--- src/rtl/execute_pipe.sv ---
// execute_pipe: registered execute stage sitting between decode/register-read
// and memory. Single-cycle ALU/branch ops load the output register on the
// accept edge; MUL (when MUL_LAT>1) parks the stage in MUL_BUSY until its
// result lands exactly MUL_LAT cycles after accept. Flush drops any pending
// result and aborts an in-flight multiply.
//
// Ports:
//   clk_40, rst_n_40        clock (rising edge), async active-low reset
//   flush_40                synchronous pipeline flush
//   in_valid_40/in_ready_40 input handshake
//   opcode_40, a_40, b_40, sign_ext_40, src/dest/targ_reg_40   operation in
//   out_valid_40/out_ready_40   output handshake
//   alu_out_40, alu_src_40, opcode_out_40, src/dest/targ_reg_out_40  result
//   branch_taken_40, illegal_op_40   control-transfer / illegal-opcode flags
module execute_pipe #(
  parameter int DATA_W  = 32,
  parameter int REG_W   = 6,
  parameter int MUL_LAT = 4
) (
  input  logic              clk_40,
  input  logic              rst_n_40,
  input  logic              flush_40,
  input  logic              in_valid_40,
  output logic              in_ready_40,
  input  logic [5:0]        opcode_40,
  input  logic [DATA_W-1:0] a_40,
  input  logic [DATA_W-1:0] b_40,
  input  logic [DATA_W-1:0] sign_ext_40,
  input  logic [REG_W-1:0]  src_reg_40,
  input  logic [REG_W-1:0]  dest_reg_40,
  input  logic [REG_W-1:0]  targ_reg_40,
  output logic              out_valid_40,
  input  logic              out_ready_40,
  output logic [DATA_W-1:0] alu_out_40,
  output logic [DATA_W-1:0] alu_src_40,
  output logic [5:0]        opcode_out_40,
  output logic [REG_W-1:0]  src_reg_out_40,
  output logic [REG_W-1:0]  dest_reg_out_40,
  output logic [REG_W-1:0]  targ_reg_out_40,
  output logic              branch_taken_40,
  output logic              illegal_op_40
);

  localparam logic [5:0] OP_ADD  = 6'b110001;
  localparam logic [5:0] OP_LDW  = 6'b010111;
  localparam logic [5:0] OP_MUL  = 6'b100111;
  localparam logic [5:0] OP_BLT  = 6'b010110;
  localparam logic [5:0] OP_STW  = 6'b010101;
  localparam logic [5:0] OP_BR   = 6'b000110;
  localparam logic [5:0] OP_ADDI = 6'b000100;
  localparam logic [5:0] OP_BEQ  = 6'b100110;
  localparam logic [5:0] OP_BNE  = 6'b011110;
  localparam logic [5:0] OP_JMP  = 6'b111010;
  localparam logic [5:0] OP_CALL = 6'b000000;
  localparam logic [5:0] OP_SUBI = 6'b011111;
  localparam logic [5:0] OP_NOPE = 6'b111111;

  localparam logic [0:0] ST_IDLE     = 1'b0;
  localparam logic [0:0] ST_MUL_BUSY = 1'b1;

  // Counter only ever holds MUL_LAT-1 .. 1
  localparam int CNT_W = (MUL_LAT > 1) ? $clog2(MUL_LAT) : 1;

  logic [0:0]        state;
  logic [CNT_W-1:0]  cnt;
  logic [DATA_W-1:0] mul_a, mul_b;
  logic [REG_W-1:0]  mul_src, mul_dst, mul_targ;

  logic              accept, mul_multi;
  logic [DATA_W-1:0] res, mul_in_lo, mul_busy_lo;
  logic              res_taken, res_illegal;

  assign in_ready_40 = rst_n_40 && (state == ST_IDLE) && !flush_40 &&
                       (!out_valid_40 || out_ready_40);
  assign accept      = in_valid_40 && in_ready_40;
  assign mul_multi   = (MUL_LAT > 1) && (opcode_40 == OP_MUL);

  // Low DATA_W bits only: the product is truncated to the assignment width
  assign mul_in_lo   = a_40 * b_40;
  assign mul_busy_lo = mul_a * mul_b;

  always_comb begin
    res         = '0;
    res_taken   = 1'b0;
    res_illegal = 1'b0;
    case (opcode_40)
      OP_ADD:                  res = a_40 + b_40;
      OP_LDW, OP_STW, OP_ADDI: res = a_40 + sign_ext_40;
      OP_SUBI:                 res = a_40 - sign_ext_40;
      OP_MUL:                  res = mul_in_lo;
      OP_CALL: begin res = b_40;        res_taken = 1'b1; end
      OP_JMP:  begin res = a_40;        res_taken = 1'b1; end
      OP_BR:   begin res = sign_ext_40; res_taken = 1'b1; end
      OP_BEQ:  begin res = sign_ext_40; res_taken = (a_40 == b_40); end
      OP_BNE:  begin res = sign_ext_40; res_taken = (a_40 != b_40); end
      OP_BLT:  begin
        res       = sign_ext_40;
        res_taken = $signed(a_40) < $signed(b_40);
      end
      OP_NOPE:                 res = '0;
      default:                 res_illegal = 1'b1;
    endcase
  end

  always_ff @(posedge clk_40 or negedge rst_n_40) begin
    if (!rst_n_40) begin
      state           <= ST_IDLE;
      cnt             <= '0;
      mul_a           <= '0;
      mul_b           <= '0;
      mul_src         <= '0;
      mul_dst         <= '0;
      mul_targ        <= '0;
      out_valid_40    <= 1'b0;
      alu_out_40      <= '0;
      alu_src_40      <= '0;
      opcode_out_40   <= '0;
      src_reg_out_40  <= '0;
      dest_reg_out_40 <= '0;
      targ_reg_out_40 <= '0;
      branch_taken_40 <= 1'b0;
      illegal_op_40   <= 1'b0;
    end else if (flush_40) begin
      // Data outputs intentionally left stale; only the qualifiers clear
      state           <= ST_IDLE;
      cnt             <= '0;
      out_valid_40    <= 1'b0;
      branch_taken_40 <= 1'b0;
      illegal_op_40   <= 1'b0;
    end else if (state == ST_MUL_BUSY) begin
      if (cnt == CNT_W'(1)) begin
        state           <= ST_IDLE;
        cnt             <= '0;
        out_valid_40    <= 1'b1;
        alu_out_40      <= mul_busy_lo;
        alu_src_40      <= mul_b;
        opcode_out_40   <= OP_MUL;
        src_reg_out_40  <= mul_src;
        dest_reg_out_40 <= mul_dst;
        targ_reg_out_40 <= mul_targ;
        branch_taken_40 <= 1'b0;
        illegal_op_40   <= 1'b0;
      end else begin
        cnt <= cnt - CNT_W'(1);
      end
    end else if (accept) begin
      if (mul_multi) begin
        // Accept implies the previous result is consumed on this edge
        state        <= ST_MUL_BUSY;
        cnt          <= CNT_W'(MUL_LAT - 1);
        out_valid_40 <= 1'b0;
        mul_a        <= a_40;
        mul_b        <= b_40;
        mul_src      <= src_reg_40;
        mul_dst      <= dest_reg_40;
        mul_targ     <= targ_reg_40;
      end else begin
        out_valid_40    <= 1'b1;
        alu_out_40      <= res;
        alu_src_40      <= b_40;
        opcode_out_40   <= opcode_40;
        src_reg_out_40  <= src_reg_40;
        dest_reg_out_40 <= dest_reg_40;
        targ_reg_out_40 <= targ_reg_40;
        branch_taken_40 <= res_taken;
        illegal_op_40   <= res_illegal;
      end
    end else if (out_ready_40) begin
      out_valid_40 <= 1'b0;
    end
  end

endmodule

--- config.mk ---
export PLATFORM = asap7
export DESIGN_NAME = execute_pipe
export DESIGN_NICKNAME = d
export VERILOG_FILES = /design/src/rtl/execute_pipe.sv
export SDC_FILE = /design/constraint.sdc
export NUM_CORES = 2
export LEC_CHECK = 0
export ABC_AREA = 1
export BUFFER_PORTS_ARGS = -buffer_cell BUFx4_ASAP7_75t_R
export CAP_MARGIN = 20
export CORE_MARGIN = 3
export CORE_UTILIZATION = 35
export CORNER = BC
export CTS_BUF_LIST = BUFx16f_ASAP7_75t_R
export CTS_CLUSTER_SIZE = 12
export DETAILED_ROUTE_END_ITERATION = 7
export HOLD_SLACK_MARGIN = 5.0
export PLACE_DENSITY = 0.57
export REMOVE_ABC_BUFFERS = 1
export SLEW_MARGIN = 10
export SYNTH_ARGS = -nofsm -noshare
export SYNTH_HDL_FRONTEND = slang
export SYNTH_SLANG_ARGS = --single-unit
--- constraint.sdc ---
# times in ps, capacitances in fF
create_clock -name clk_40 -period 1527 [get_ports clk_40]
set_input_delay 229.05 -clock clk_40 [delete_from_list [all_inputs] [get_ports clk_40]]
set_output_delay 229.05 -clock clk_40 [all_outputs]
set_load 0.5 [all_outputs]
Word level (Yosys, flattened, before mapping). Index checks and enable logic that the tools add are counted.

Bits of input ports: 125. RAM bits: 0. Bits in read-only memories: 0. Register bits: 176. Bits in latches: 0. Output and inout bits: 92. Memories kept: 0.

Shift-type cells: 0. Bitwise operators: 2. Reduce and logical (&&, ||, !) cells: 21. Muxes and demuxes: 52. Multipliers: 1. Order comparisons: 1. Equal/unequal tests: 19. $add $sub $neg: 4. Div/mod/pow operators: 0.

Operator list (number): 32-bit two-way mux (8); 32-bit one-hot mux with 6 select lines (1); 6-bit two-way mux (16); 32-bit adder (2); 32-bit equality test (1); 32-bit < comparator (1); 32-bit by 32-bit multiplier with 32-bit output (1); 32-bit inequality test (1); 32-bit subtractor (1); 6-bit by 5-bit equality test with 1-bit output, second input constant (5); 6-bit equality test, second input constant (5); 1-bit two-way mux (21); 13-bit OR reduction (1); 6-bit by 3-bit equality test with 1-bit output, second input constant (2); 2-bit two-way mux (5); 4-bit AND reduction (2); 6-bit zero test (1); 3-bit nonzero test (2); 3-bit OR reduction (2); 1-bit logical AND (4); 1-bit one-hot mux with 4 select lines (1); 2-bit AND reduction (2); 4-bit nonzero test (1); 4-bit OR reduction (1); other kinds (11) (13).

Logic depth before layout (Yosys ltp).
Depth in word-level cells: 8. Depth in mapped cells: 32.

Least setup slack after synthesis. OpenSTA, ideal clock, no wires.

Path type: register to register. From: register mul_a[2]. To: register alu_out_40[31]. Library setup time: 15.0 ps. Arrival: 670.0 ps. Path slack: 842.0 ps. Required time: 1512.0 ps. Stages on the path, launching flop included: 24. Path through: DFFASRHQNx1 -> BUFx2 -> BUFx2 -> BUFx2 -> NOR2x1 -> FAx1 -> INVx1 -> FAx1 -> INVx1 -> FAx1 -> FAx1 -> FAx1 -> FAx1 -> INVx1 -> FAx1 -> FAx1 -> XOR2x2 -> AND2x2 -> AND2x2 -> NAND2x1 -> AND3x1 -> AND3x1 -> OAI21x1 -> AOI21x1.

Cells in the longest elaborated chain, start to end: 3.

RTL lines: from (decl) (line 66) `logic [DATA_W-1:0] mul_a, mul_b;`; from (signal assigned) (line 109) `mul_a <= '0;`; from (signal assigned) (line 152) `mul_a <= a_40;`; 32-bit by 32-bit multiplier with 32-bit output (line 80) `assign mul_busy_lo = mul_a * mul_b;`; 32-bit two-way mux (line 131) `if (cnt == CNT_W'(1)) begin`; 32-bit two-way mux (line 130) `end else if (state == ST_MUL_BUSY) begin`; to (signal assigned) (line 135) `alu_out_40 <= mul_busy_lo;`; to (signal assigned) (line 159) `alu_out_40 <= res;`; to (decl) (line 34) `output logic [DATA_W-1:0] alu_out_40,`.

Every way passes these cells. The select of a mux whose other input is x is not followed. A chain may end at the register's enable or synchronous reset.

Worst setup path in the final report.
From: register mul_a[5]. To: register alu_out_40[31].

The elaborated chain is that of the path after synthesis.

==> metrics.yaml <==
rows: 128
initial_core_util_pct: 35.4
post_drt_wl_per_cell_um: 2.69
synth_cell_types: 45
portBuffers: 216
startpoint_type: "flop"
cts_buffers: 17
path_max_fanout: 19
skew_ps: 8.78
synth_area_um2: 428
hold_violations: 0
die_area_mm2: 0.00168
dr.pass1.iters: 4
crit_required_ps: 1560
place_area_um2: 455
async_flop_share_pct: 100
postCtsSetupBuffers: 0
dr_total_vias: 31400
clk_path_buf_depth: 2
die_w_um: 41.0
hold_path_class: "flop to flop"
overflow: 0
layout.nets: 4626
drcViolationCount: 0
max_stage_delay_ps: 78
yosys_warnings: 1
die_h_um: 41.0
cts-resized-gates: 0
antennaDiodeCount: 0
syn_inst: 3865
cts_root_buf: "BUFx16f"
gp_congestion: 0.613
fin_util_pct: 38.3
rsz0062_at_grt: "false"
synth.avg_cell_area_um2: 0.111
antenna_left: 0
h-tree-depth: 4
wirelength_mm: 11.9
cts_tree: "built"
synth-seq-area-share_pct: 15.6
grt_pass1_vias: 28900
slew_viol_final: 0
drt-initial-drc-count: 625
grt_pass1_wl_mm: 17.6
grt_max_degree: 87
worstPathArrival_ps: 817
fin_crit_ps: 784
timing.critical_path.mode_cell: "FAx1"
layout_common_cells: "INVx1, NOR2x1, FAx1"
crit_family: "adder cells"
multi_input_area_um2: 303
outcome: "finished, final reports clean"
worstMarginPinSlew_ps: 271
cp-end-kind: "flop"
maxCapViolations: 0
synth_flop_cell: "DFFASRHQNx1"
coreArea_mm2: 0.00121
regArea_um2: 66.7
max_freq_mhz: 1280
ff2ff_setup_slack_ps: 743
grt_usage_pct: 8.56
setup_violations: 0
yosys_register_bits: 176
crit_path_top_delay_cell: "DFFASRHQNx1"
finalSetupTns_ps: 0
path_cells: "BUFx6f > OR2x2 > FAx1 > INVx1 > FAx1 > FAx1 > FAx1 > FAx1 > FAx1 > INVx1 > FAx1 > FAx1 > XOR2x2 > AND2x2 > AND2x2 > NAND2x1 > AND3x1 > AND3x1 > OAI21x1 > AOI21x1"
cts_num_sinks: 176
path_buf_inv: 3
final_common_cell: "INVx1"
path_class: "flop to flop"
maxSlewHeadroom_pct: 15.4
final_layout_size_suffix_gt1_share_pct: 20.1
hpwl_mm: 9.49
final_cell_area_um2: 462
fillers: 6315
clock_latency_ps: 54
cts_hold_buf: 0
num_io_pins: 217
synthToLayoutAreaGrowth_pct: 7.99
cts.clk_slew.worst_paths_ps: 12
min_period_over_period_pct: 51.3
routed_via_density: 7.09
## final timing paths
check | from | end | cells after the start
setup / recovery | mul_a[5]$_DFFE_PN0P_ | alu_out_40[31]$_DFFE_PN0P_ | 20
hold / removal | alu_out_40[15]$_DFFE_PN0P_ | alu_out_40[15]$_DFFE_PN0P_ | 1
setup reg to reg | mul_a[5]$_DFFE_PN0P_ | alu_out_40[31]$_DFFE_PN0P_ | 20
hold reg to reg | alu_out_40[15]$_DFFE_PN0P_ | alu_out_40[15]$_DFFE_PN0P_ | 1
max in group asynchronous | rst_n_40 | alu_src_40[9]$_DFFE_PN0P_ | 2
min in group asynchronous | rst_n_40 | dest_reg_out_40[5]$_DFFE_PN0P_ | 1
## cells in the mapped netlist, types with 30 or more instances
master / instances / area share (%)
AND3x1: 39 / 0.80
AOI21x1: 104 / 2.8
OA21x2: 40 / 0.95
OA211x2: 56 / 1.5
AO32x1: 33 / 0.90
FAx1: 401 / 19
AO21x1: 238 / 4.9
XOR2x2: 208 / 7.8
INVx1: 950 / 9.7
NOR2x1: 748 / 15
AND2x2: 125 / 2.6
OR2x2: 39 / 0.80
BUFx2: 214 / 3.6
NAND2x1: 188 / 3.8
OAI21x1: 101 / 2.8
XNOR2x2: 30 / 1.1
DFFASRHQNx1: 176 / 16
## flip-flops by register name (all words and copies together), names as in the netlist, 2 cells and up
name,count
alu_out_40,32
alu_src_40,32
mul_a,32
mul_b,32
dest_reg_out_40,6
mul_dst,6
mul_src,6
mul_targ,6
opcode_out_40,6
src_reg_out_40,6
targ_reg_out_40,6
cnt,2
## routing by layer
layer  wire [um]  global-route usage (%)  part of all wire [%]
M2          4340                    19.2                    36
M3          5850                    17.4                    49
M4          1460                    3.50                    12
M5           283                    1.47                   2.4
M6             0                       0                     0
M7             2                  0.0165                 0.017
## logic make-up after synthesis
family	Yosys count	share of synthesized area, %
AO/OA/AOI/OAI	654	16.7
XOR/XNOR	242	9.09
adder cells (fa/ha/maj)	419	19.7
buffers and inverters	1173	13.6
flip-flops	176	15.6
other	1	0.0102
AND/OR/NAND/NOR	1200	25.3
## metrics by stage
step | hold WS (ps) | std cells | worst slack (ps)
global placement | 38.8 | 4400 | 744
detailed placement | 38.8 | 4402 | 768
CTS | 39.1 | 4433 | 755
finish | 39.0 | 4433 | 743
global route | 40.3 | 4433 | 719
floorplan | 36.9 | 3819 | 549
## area by class of cell
cell class | instances | share of cell area (%)
Tap cell | 321 | 2.03
Inverter | 952 | 9.03
Multi-Input combinational cell | 2515 | 65.6
Clock inverter | 14 | 0.369
Tie cell | 176 | 1.67
Clock buffer | 17 | 1.18
Timing Repair Buffer | 262 | 5.69
Sequential cell | 176 | 14.4
Power is not shown: default switching activity piles up to over one toggle a cycle in this logic, so the estimate is an artifact.
